File: src/rtl/nibble_sweep_ctrl_pkg.sv
// Shared definitions for the nibble sweep sequencer: state encoding,
// code range and the sample-accumulate helper.
package nibble_sweep_ctrl_pkg;

    typedef enum logic [1:0] {
        IDLE = 2'd0,
        RUN  = 2'd1,
        DONE = 2'd2
    } state_t;

    // Highest code driven to the decode block; reaching it ends a sweep.
    localparam logic [3:0] LAST_CODE = 4'd15;

    // Width of the per-LED hit counters; 16 hits fit without wrapping.
    localparam int CNT_W = 5;

    // Add one LED sample to a hit accumulator.
    function automatic logic [CNT_W-1:0] add_hit(input logic [CNT_W-1:0] acc,
                                                 input logic             hit);
        return acc + {{(CNT_W-1){1'b0}}, hit};
    endfunction

endpackage

File: src/rtl/nibble_sweep_ctrl_if.sv
// Control handshake and decode-block bus of the nibble sweep sequencer.
// The slave side is the sequencer; the master side is the board logic
// (buttons/switches plus the LED decode block).
interface nibble_sweep_ctrl_if;

    logic       start;
    logic       stop;
    logic       loop;
    logic       led1_in;
    logic       led2_in;
    logic [3:0] a_out;
    logic       busy;
    logic       done;
    logic       sweep_pulse;
    logic [4:0] led1_count;
    logic [4:0] led2_count;

    modport master (
        output start, stop, loop, led1_in, led2_in,
        input  a_out, busy, done, sweep_pulse, led1_count, led2_count
    );

    modport slave (
        input  start, stop, loop, led1_in, led2_in,
        output a_out, busy, done, sweep_pulse, led1_count, led2_count
    );

endinterface

File: src/rtl/nibble_sweep_ctrl_dwell_timer.sv
// Reusable dwell timer: counts 0..DWELL_CYCLES-1 while enabled and flags
// the terminal cycle. The count wraps to 0 on its own after the terminal
// cycle, so back-to-back dwell periods need no extra clear.
module dwell_timer #(
    parameter int DWELL_CYCLES = 50000000,
    parameter int DWELL_W      = 26
) (
    input  logic clk,
    input  logic rst_n,
    input  logic clr,
    input  logic en,
    output logic tc
);

    localparam logic [DWELL_W-1:0] LAST = DWELL_W'(DWELL_CYCLES - 1);

    logic [DWELL_W-1:0] cnt;

    assign tc = en && !clr && (cnt == LAST);

    // Dwell counter: clear has priority, otherwise advance and wrap at LAST.
    always_ff @(posedge clk or negedge rst_n) begin
        if (!rst_n) begin
            cnt <= '0;
        end else if (clr) begin
            cnt <= '0;
        end else if (en) begin
            if (cnt == LAST) begin
                cnt <= '0;
            end else begin
                cnt <= cnt + 1'b1;
            end
        end
    end

endmodule

File: src/rtl/nibble_sweep_ctrl.sv
// Nibble sweep sequencer: steps the decode block's 4-bit input through
// codes 0..15, holding each for DWELL_CYCLES clocks, samples led1/led2 at
// the end of every dwell and latches per-LED hit counts once per sweep.
// Supports single-sweep and continuous-loop operation.
module nibble_sweep_ctrl
    import nibble_sweep_ctrl_pkg::*;
#(
    parameter int DWELL_CYCLES = 50000000,
    parameter int DWELL_W      = 26
) (
    input  logic                 clk,
    input  logic                 rst_n,
    nibble_sweep_ctrl_if.slave   io
);

    state_t           state;
    logic [3:0]       code;
    logic [CNT_W-1:0] acc1;
    logic [CNT_W-1:0] acc2;
    logic [CNT_W-1:0] cnt1;
    logic [CNT_W-1:0] cnt2;
    logic             busy_q;
    logic             done_q;
    logic             pulse_q;
    logic             loop_q;
    logic             tc;
    logic             tmr_clr;
    logic             tmr_en;

    // The timer only runs in RUN; leaving RUN (or a stop) parks it at 0 so
    // the first code of the next sweep gets a full dwell.
    assign tmr_en  = (state == RUN);
    assign tmr_clr = io.stop || (state != RUN);

    dwell_timer #(
        .DWELL_CYCLES (DWELL_CYCLES),
        .DWELL_W      (DWELL_W)
    ) u_dwell (
        .clk   (clk),
        .rst_n (rst_n),
        .clr   (tmr_clr),
        .en    (tmr_en),
        .tc    (tc)
    );

    assign io.a_out       = code;
    assign io.busy        = busy_q;
    assign io.done        = done_q;
    assign io.sweep_pulse = pulse_q;
    assign io.led1_count  = cnt1;
    assign io.led2_count  = cnt2;

    // Sequencer FSM with registered outputs; stop overrides everything and
    // the latched counts survive a stop so the last result stays visible.
    always_ff @(posedge clk or negedge rst_n) begin
        if (!rst_n) begin
            state   <= IDLE;
            code    <= '0;
            acc1    <= '0;
            acc2    <= '0;
            cnt1    <= '0;
            cnt2    <= '0;
            busy_q  <= 1'b0;
            done_q  <= 1'b0;
            pulse_q <= 1'b0;
            loop_q  <= 1'b0;
        end else begin
            pulse_q <= 1'b0;
            if (io.stop) begin
                state  <= IDLE;
                code   <= '0;
                acc1   <= '0;
                acc2   <= '0;
                busy_q <= 1'b0;
                done_q <= 1'b0;
            end else begin
                case (state)
                    IDLE, DONE: begin
                        if (io.start) begin
                            state  <= RUN;
                            code   <= '0;
                            acc1   <= '0;
                            acc2   <= '0;
                            busy_q <= 1'b1;
                            done_q <= 1'b0;
                            loop_q <= io.loop;
                        end
                    end
                    RUN: begin
                        if (tc) begin
                            if (code != LAST_CODE) begin
                                code <= code + 1'b1;
                                acc1 <= add_hit(acc1, io.led1_in);
                                acc2 <= add_hit(acc2, io.led2_in);
                            end else begin
                                // Sweep end: publish totals including this sample.
                                cnt1    <= add_hit(acc1, io.led1_in);
                                cnt2    <= add_hit(acc2, io.led2_in);
                                pulse_q <= 1'b1;
                                code    <= '0;
                                acc1    <= '0;
                                acc2    <= '0;
                                if (!loop_q) begin
                                    state  <= DONE;
                                    busy_q <= 1'b0;
                                    done_q <= 1'b1;
                                end
                            end
                        end
                    end
                    default: begin
                        state <= IDLE;
                    end
                endcase
            end
        end
    end

endmodule

File: src/flat_wrapper.sv
// flat-port wrapper written by rule: the top's interface ports become plain ports
module nibble_sweep_ctrl_flat import nibble_sweep_ctrl_pkg::*;
#(
    parameter int DWELL_CYCLES = 50000000,
    parameter int DWELL_W      = 26
)
  (clk, rst_n, io_start, io_stop, io_loop, io_led1_in, io_led2_in, io_a_out, io_busy, io_done, io_sweep_pulse, io_led1_count, io_led2_count);
  nibble_sweep_ctrl_if io_i ();
  input  logic clk;
  input  logic rst_n;
  input wire logic [$bits(io_i.start)-1:0] io_start;
  input wire logic [$bits(io_i.stop)-1:0] io_stop;
  input wire logic [$bits(io_i.loop)-1:0] io_loop;
  input wire logic [$bits(io_i.led1_in)-1:0] io_led1_in;
  input wire logic [$bits(io_i.led2_in)-1:0] io_led2_in;
  output wire logic [$bits(io_i.a_out)-1:0] io_a_out;
  output wire logic [$bits(io_i.busy)-1:0] io_busy;
  output wire logic [$bits(io_i.done)-1:0] io_done;
  output wire logic [$bits(io_i.sweep_pulse)-1:0] io_sweep_pulse;
  output wire logic [$bits(io_i.led1_count)-1:0] io_led1_count;
  output wire logic [$bits(io_i.led2_count)-1:0] io_led2_count;
  assign io_i.start = io_start;
  assign io_i.stop = io_stop;
  assign io_i.loop = io_loop;
  assign io_i.led1_in = io_led1_in;
  assign io_i.led2_in = io_led2_in;
  assign io_a_out = io_i.a_out;
  assign io_busy = io_i.busy;
  assign io_done = io_i.done;
  assign io_sweep_pulse = io_i.sweep_pulse;
  assign io_led1_count = io_i.led1_count;
  assign io_led2_count = io_i.led2_count;
  nibble_sweep_ctrl #(.DWELL_CYCLES(DWELL_CYCLES), .DWELL_W(DWELL_W)) u_core (.clk(clk), .rst_n(rst_n), .io(io_i));
endmodule
File: config.mk
export PLATFORM = ihp-sg13g2
export DESIGN_NAME = nibble_sweep_ctrl_flat
export DESIGN_NICKNAME = d
export VERILOG_FILES = /design/src/rtl/nibble_sweep_ctrl_pkg.sv /design/src/rtl/nibble_sweep_ctrl_if.sv /design/src/rtl/nibble_sweep_ctrl_dwell_timer.sv /design/src/rtl/nibble_sweep_ctrl.sv /design/src/flat_wrapper.sv
export SDC_FILE = /design/constraint.sdc
export NUM_CORES = 1
export LEC_CHECK = 0
export ABC_AREA = 1
export BUFFER_PORTS_ARGS = -buffer_cell sg13g2_buf_2
export CORE_UTILIZATION = 53
export DETAILED_ROUTE_END_ITERATION = 16
export PLACE_DENSITY = 0.83
export SLEW_MARGIN = 10
export SYNTH_ARGS = -nofsm -noshare
export SYNTH_HDL_FRONTEND = slang
export SYNTH_HIERARCHICAL = 1
export SYNTH_SLANG_ARGS = --single-unit
File: constraint.sdc
create_clock -name clk -period 1.48 [get_ports clk]
set_input_delay 0.222 -clock clk [delete_from_list [all_inputs] [get_ports clk]]
set_output_delay 0.222 -clock clk [all_outputs]
set_load 0.005 [all_outputs]
==> results.yml, run 1 <==
cts:
  clock_tree.root_cell: "sg13g2_buf_4"
  clock_tree_from_tritoncts: "built"
  total_clock_buffers_created_by_cts: 9
  h-tree-depth: 3
  clk_pin_slew_worst_paths_ps: 50
  cts_max_path_buffers: 2
  clock_sinks: 56
  clock_latency_at_the_later_pin_of_the_worst_skew_pair_ps: 240
  count_of_hold_buffers_inserted_by_post_cts_repair: 0
routing:
  drt-pass1-iter-count: 4
  drt-total-wl_um: 8770
  drc: 0
  drt_first_iter_violations: 197
  detail_route.vias_per_cell: 5.92
  route.metal3.wl_um: 3670
  route.vias.total: 2570
  metal4WireLength_um: 537
  wl_cell_um: 20.2
  ant_nets: 0
  routed_metal2_length_um: 4570
synth:
  yosys_register_bits: 56
  netlist_instances: 342
  synth-warning-count: 5
  dominantRegCellSynth: "sg13g2_dfrbpq_1"
  post_synth_num_cell_types: 27
  postSynthAreaPerCell_um2: 14.9
  seq_area_frac_synth_pct: 53.7
  synth.net_count: 349
  mapped_area_um2: 5110
worst_setup_path:
  cp-end-kind: "flip-flop"
  path_cells: "nand2_2 -> nor2_2 -> nand4_1 -> buf_1 -> buf_1 -> buf_1 -> buf_1 -> buf_1 -> buf_1 -> buf_1 -> buf_2 -> nor2_2 -> nand2_2 -> a221oi_1"
  cp_slowest_cell: "sg13g2_dfrbpq_2"
  cp.required_ps: 1580
  worstPathArrival_ps: 1560
  worstSetupStartpointType: "flip-flop"
  critical_path.top_delay_family: "buffers and inverters"
  critical_path_buf_inv_count: 8
  critical_path.most_common_cell: "sg13g2_buf_1"
  setup.worst_path.class: "flip-flop to flip-flop"
  timing.critical_path.slowest_cell_delay_ps: 210
  worst-path-max-fanout: 3
grt:
  grt_antenna_before_repair: 0
  first_global_vias: 2505
  grt_pass1_wl_um: 14200
  total_global_route_track_usage_pct: 6.93
  grt_max_degree: 9
  gr-total-overflow: 0
layout:
  insertedDiodeCount: 0
  multi_input_comb_area_um2: 2060
  layout_commonest_cell: "sg13g2_nand2_1"
  layout_common_cells: "sg13g2_nand2_1, sg13g2_inv_1, sg13g2_buf_1"
  proportion_of_layout_cells_with_a_drive_suffix_above_1_pct: 20.0
  ff_latch_area_um2: 2760
  syn2layout_area_growth_pct: 17.8
  fillers: 460
  layoutNonFillerInstCount: 434
  nets: 436
timing:
  unrepaired_setup_endpoints_after_global_routing: "yes"
  fanout_violations: 0
  period_minus_slack_ps: 1470
  timing_worst_slew_pin_value_ps: 297
  final.period_utilization_pct: 99.0
  max_freq_mhz: 682
  final_max_slew_violation_count: 0
  final_hold_violating_endpoints: 0
  whs_ps: 177
  finClkSkew_ps: 7.10
  timing.slew.headroom_pct: 88.1
  setup_violations: 0
worst_hold_path:
  worstHoldPathType: "primary input to flip-flop"
power_and_ir_drop:
  combPwrFrac_pct: 6.2
  ir_worst_vdd_mv: 6.20
  p_int_w: 0.00237
  power.density_nw_per_um2: 468
  p_seq_share_pct: 72.5
  totalPowerFinal_w: 0.00282
  leakage_power_total_nw: 230
  power.clock.fraction_pct: 21.3
  switching_share_pct: 15.9
  p_switching_w: 0.000447
floorplan:
  die_height_um: 133
  rows: 25
  tapcell.inserted: 0
  design.die.area_um2: 17700
  ios: 24
  core_um2: 9210
  floorplan.initialDensity_pct: 55.5
  chip_width_um: 133
placement:
  buffer_ports.inserted: 23
  numPlacedInstances: 396
  gp_congestion: 0.477
  detailed_place_hpwl_um: 6390
status:
  outcome: "finished clean"
job:
  maxCapViolations: 0
## timing repair
action | CTS | global route
setup buffers | 9 | 13
gates cloned | 0 | 0
pin swaps | 4 | 8
setup endpoints to repair | 14 | 40
gates resized for setup | 6 | 22
## tightest hold or removal path, delay by kind of cell
kind                   cells  cell delay (ps)
buffers and inverters      1               50
and+or+nand+nor            1               40
AOI/OAI and AO/OA          1               40
## stage by stage
step	util, %	instance area (um2)	worst slack [ps]	setup TNS (ps)
detailed placement	60.7	5580	-9.66	-42.7
global route	65.3	6020	-115	-2040
finish	65.3	6020	14.8	0
floorplan	-	5110	-16.4	-35.1
global placement	60.7	5580	19.3	0
CTS	63.5	5850	-6.88	-11.8
## power by group through the flow
stage / combinational, W / clock (W) / sequential [W]
final: 0.000173 / 0.000601 / 0.00204
after floorplan: 0.0000771 / 0 / 0.00207
after detailed placement: 0.000166 / 0 / 0.00207
after global placement: 0.000162 / 0 / 0.00207
after CTS: 0.000166 / 0.000614 / 0.00204
after global routing: 0.000193 / 0.000675 / 0.00204
## synthesized netlist by cell type, types with 5 or more instances
library cell | count | area share (%)
sg13g2_nor2_2 | 7 | 1.5
sg13g2_inv_1 | 52 | 5.5
sg13g2_nor2_1 | 31 | 4.4
sg13g2_xnor2_1 | 5 | 1.4
sg13g2_nor2b_1 | 7 | 1.2
sg13g2_dfrbpq_1 | 56 | 54
sg13g2_nand3_1 | 19 | 3.4
sg13g2_o21ai_1 | 22 | 3.9
sg13g2_nand2_1 | 67 | 9.5
sg13g2_nand2_2 | 5 | 1.1
sg13g2_a21oi_1 | 21 | 3.7
sg13g2_nor3_1 | 19 | 3.4
## metal layers
metal	share of wire (%)	track usage (%)
Metal2	52	18.4
Metal3	42	10.3
Metal4	6.1	0
Metal5	0	0
## final cells by class
| cell class | instances | share of cell area, % |
|---|---|---|
| sequential | 56 | 45.8 |
| multi-input combinational | 226 | 34.2 |
| inverter | 56 | 5.34 |
| timing repair buffer | 80 | 11.7 |
| clock buffer | 16 | 3.02 |
## kinds of logic after synthesis
| kind of cell | share of synthesized area, % |
|---|---|
| AOI/OAI and AO/OA | 8.17 |
| xor gates and xnor gates | 2.27 |
| buffers and inverters | 7.18 |
| DFF | 53.7 |
| and+or+nand+nor | 28.7 |
## sequential cells by signal (all words and copies together), names as in the netlist
name,count
u_core/acc1,5
u_core/acc2,5
u_core/io.a_out,4
u_core/io.busy,1
u_core/io.done,1
u_core/io.led1_count,5
u_core/io.led2_count,5
u_core/io.sweep_pulse,1
u_core/loop_q,1
u_core/state,2
u_core/u_dwell/cnt,26
## worst paths after layout
| check | start | to | slack, ps | cells past startpoint |
|---|---|---|---|---|
| worst max-delay path | u_core/u_dwell/cnt[4] | u_core/u_dwell/cnt[9] | 10 | 14 |
| worst min-delay path | io_loop | u_core/loop_q | 180 | 3 |
| worst max register to register | u_core/u_dwell/cnt[4] | u_core/u_dwell/cnt[9] | 10 | 14 |
| worst min register to register | u_core/io.led1_count[2] | u_core/io.led1_count[2] | 290 | 2 |
| max in group asynchronous | rst_n | u_core/io.led1_count[3] | 820 | 3 |
| min in group asynchronous | rst_n | u_core/u_dwell/cnt[11] | 220 | 1 |
No activity file was read; power rests on OpenSTA's default activity.
==> inputs of run 2 (changes only) <==
- RECOVER_POWER: default -> 100
==> run 2 against run 1 <==
- clock skew barely moved
- clock power fell by 1%
- die area did not move
==> results.yml, run 2 (synthesis results as in run 1) <==
status:
  outcome: "finished clean"
grt:
  gr-total-overflow: 0
  peak_usage_layer_in_the_global_routing_report: "Metal2"
  metal2_usage_pct: 18.4
  grtUsagemetal4_pct: 0
  total_global_route_track_usage_pct: 6.93
  grt_pass1_wl_um: 14200
  first_global_vias: 2505
  grt_antenna_before_repair: 0
  grt_util_metal3_pct: 10.3
  grt_max_degree: 9
worst_setup_path:
  timing.rr.end: "u_core/u_dwell/cnt[25]"
  critical_path_buf_inv_count: 1
  crit_start: "u_core/u_dwell/cnt[4]"
  timing.critical_path.slowest_cell_delay_ps: 210
  worstPathArrival_ps: 1580
  startpoint_of_the_most_critical_register_to_register_path: "u_core/u_dwell/cnt[4]"
  reg2reg_setup_slack_ps: 7
  critical_path.endpoint: "u_core/u_dwell/cnt[25]"
  path_cells: "nand2_2 -> nor2_2 -> nand4_1 -> nor3_2 -> nand3_1 -> nor3_2 -> nand3_1 -> buf_2 -> nor3_2 -> nand2_1 -> nand2_1 -> nor2b_1"
  setup.worst_path.class: "flip-flop to flip-flop"
  worstRegToRegCells: 12
  worst-path-max-fanout: 4
  critical_path.most_common_cell: "sg13g2_nor3_2"
  critical_path.top_delay_family: "simple AND/OR/NAND/NOR gates"
  cp.required_ps: 1590
  crit_cells: 12
  worstSetupStartpointType: "flip-flop"
  cp-end-kind: "flip-flop"
  cp_slowest_cell: "sg13g2_dfrbpq_2"
routing:
  route.vias.total: 2556
  drt-total-wl_um: 8780
  detail_route.vias_per_cell: 5.89
  wl_cell_um: 20.2
  drc: 0
  drt-pass1-iter-count: 4
  drt_first_iter_violations: 216
  ant_nets: 0
placement:
  pre_cts_slack_ps: -9.66
  detailed_place_hpwl_um: 6390
  buffer_ports.inserted: 23
  numPlacedInstances: 396
  gp_congestion: 0.477
worst_hold_path:
  worstHoldPathType: "primary input to flip-flop"
  hold-path-cell-count: 3
  holdCritStartpoint: "io_loop"
timing:
  unrepaired_setup_endpoints_after_global_routing: "yes"
  timing_worst_slew_pin_value_ps: 289
  setup_slack_ps: 7.40
  final_max_slew_violation_count: 0
  period_minus_slack_ps: 1470
  max_freq_mhz: 679
  final.period_utilization_pct: 99.5
  finClkSkew_ps: 7.15
  setup_violations: 0
  final_hold_violating_endpoints: 0
  timing.slew.headroom_pct: 88.5
  fin_setup_tns_ps: 0
  fanout_violations: 0
layout:
  syn2layout_area_growth_pct: 17.0
  layout_commonest_cell: "sg13g2_buf_1"
  nets: 436
  insertedDiodeCount: 0
  proportion_of_layout_cells_with_a_drive_suffix_above_1_pct: 15.4
  largest_reg_flops: 26
  layout_common_cells: "sg13g2_buf_1, sg13g2_nand2_1, sg13g2_inv_1"
  layoutNonFillerInstCount: 434
  regMostFlops: "u_core/u_dwell/cnt"
power_and_ir_drop:
  leakage_power_total_nw: 231
  power.density_nw_per_um2: 470
  ir_worst_vdd_mv: 6.19
  totalPowerFinal_w: 0.00281
floorplan:
  rows: 25
  floorplan.initialDensity_pct: 55.5
  design.die.area_um2: 17700
  core_um2: 9210
  die_height_um: 133
  ios: 24
  chip_width_um: 133
  tapcell.inserted: 0
cts:
  count_of_hold_buffers_inserted_by_post_cts_repair: 0
  clock_latency_at_the_later_pin_of_the_worst_skew_pair_ps: 230
  clock_sinks: 56
  total_clock_buffers_created_by_cts: 9
  clock_tree_from_tritoncts: "built"
  h-tree-depth: 3
  clock_tree.root_cell: "sg13g2_buf_4"
  cts_max_path_buffers: 2
  clk_pin_slew_worst_paths_ps: 50
job:
  maxCapViolations: 0
## run 2: worst register-to-register path, stage by stage (launching register included)
cell and delay [ps]:
sg13g2_dfrbpq_2 210, sg13g2_nand2_2 60, sg13g2_nor2_2 70, sg13g2_nand4_1 160
sg13g2_nor3_2 120, sg13g2_nand3_1 140, sg13g2_nor3_2 110, sg13g2_nand3_1 80
sg13g2_buf_2 110, sg13g2_nor3_2 100, sg13g2_nand2_1 70, sg13g2_nand2_1 40
sg13g2_nor2b_1 90
## run 2: how the worst min path moves through the flow
stage                                         end  slack (ps)
after global placement    u_core/io.led2_count[0]         280
after CTS                           u_core/loop_q         170
after global routing                u_core/loop_q         170
final                               u_core/loop_q         180
after detailed placement   u_core/u_dwell/cnt[20]         280
after floorplan            u_core/u_dwell/cnt[20]         260
## run 2: repair_timing
action	CTS	global route
setup buffers	9	13
pin swaps	4	8
gates resized for setup	6	22
setup endpoints to repair	14	40
## run 2: routing by layer
metal / up-vias / routed length [um]
Metal5: - / 0
Metal4: 0 / 528
Metal3: 99 / 3660
Metal2: 1145 / 4590
Metal1: 1312 / -
## run 2: final cells by class
type | count | area (um2)
fill | 467 | 3230
sequential | 56 | 2760
multi-input combinational | 226 | 2060
timing repair buffer | 80 | 660
inverter | 56 | 321
clock buffer | 16 | 181
## run 2: where the power goes
part           switching (W)  internal, W
Sequential        0.00000838      0.00203
Clock               0.000318     0.000278
Combinational       0.000114    0.0000559
## run 2: metrics by stage
stage	util, %	area [um2]	hold WS [ps]
after detailed placement	60.7	5580	277
final	64.9	5970	184
after global routing	64.9	5970	170
after global placement	60.7	5580	275
after CTS	63.5	5850	173
after floorplan	-	5110	262
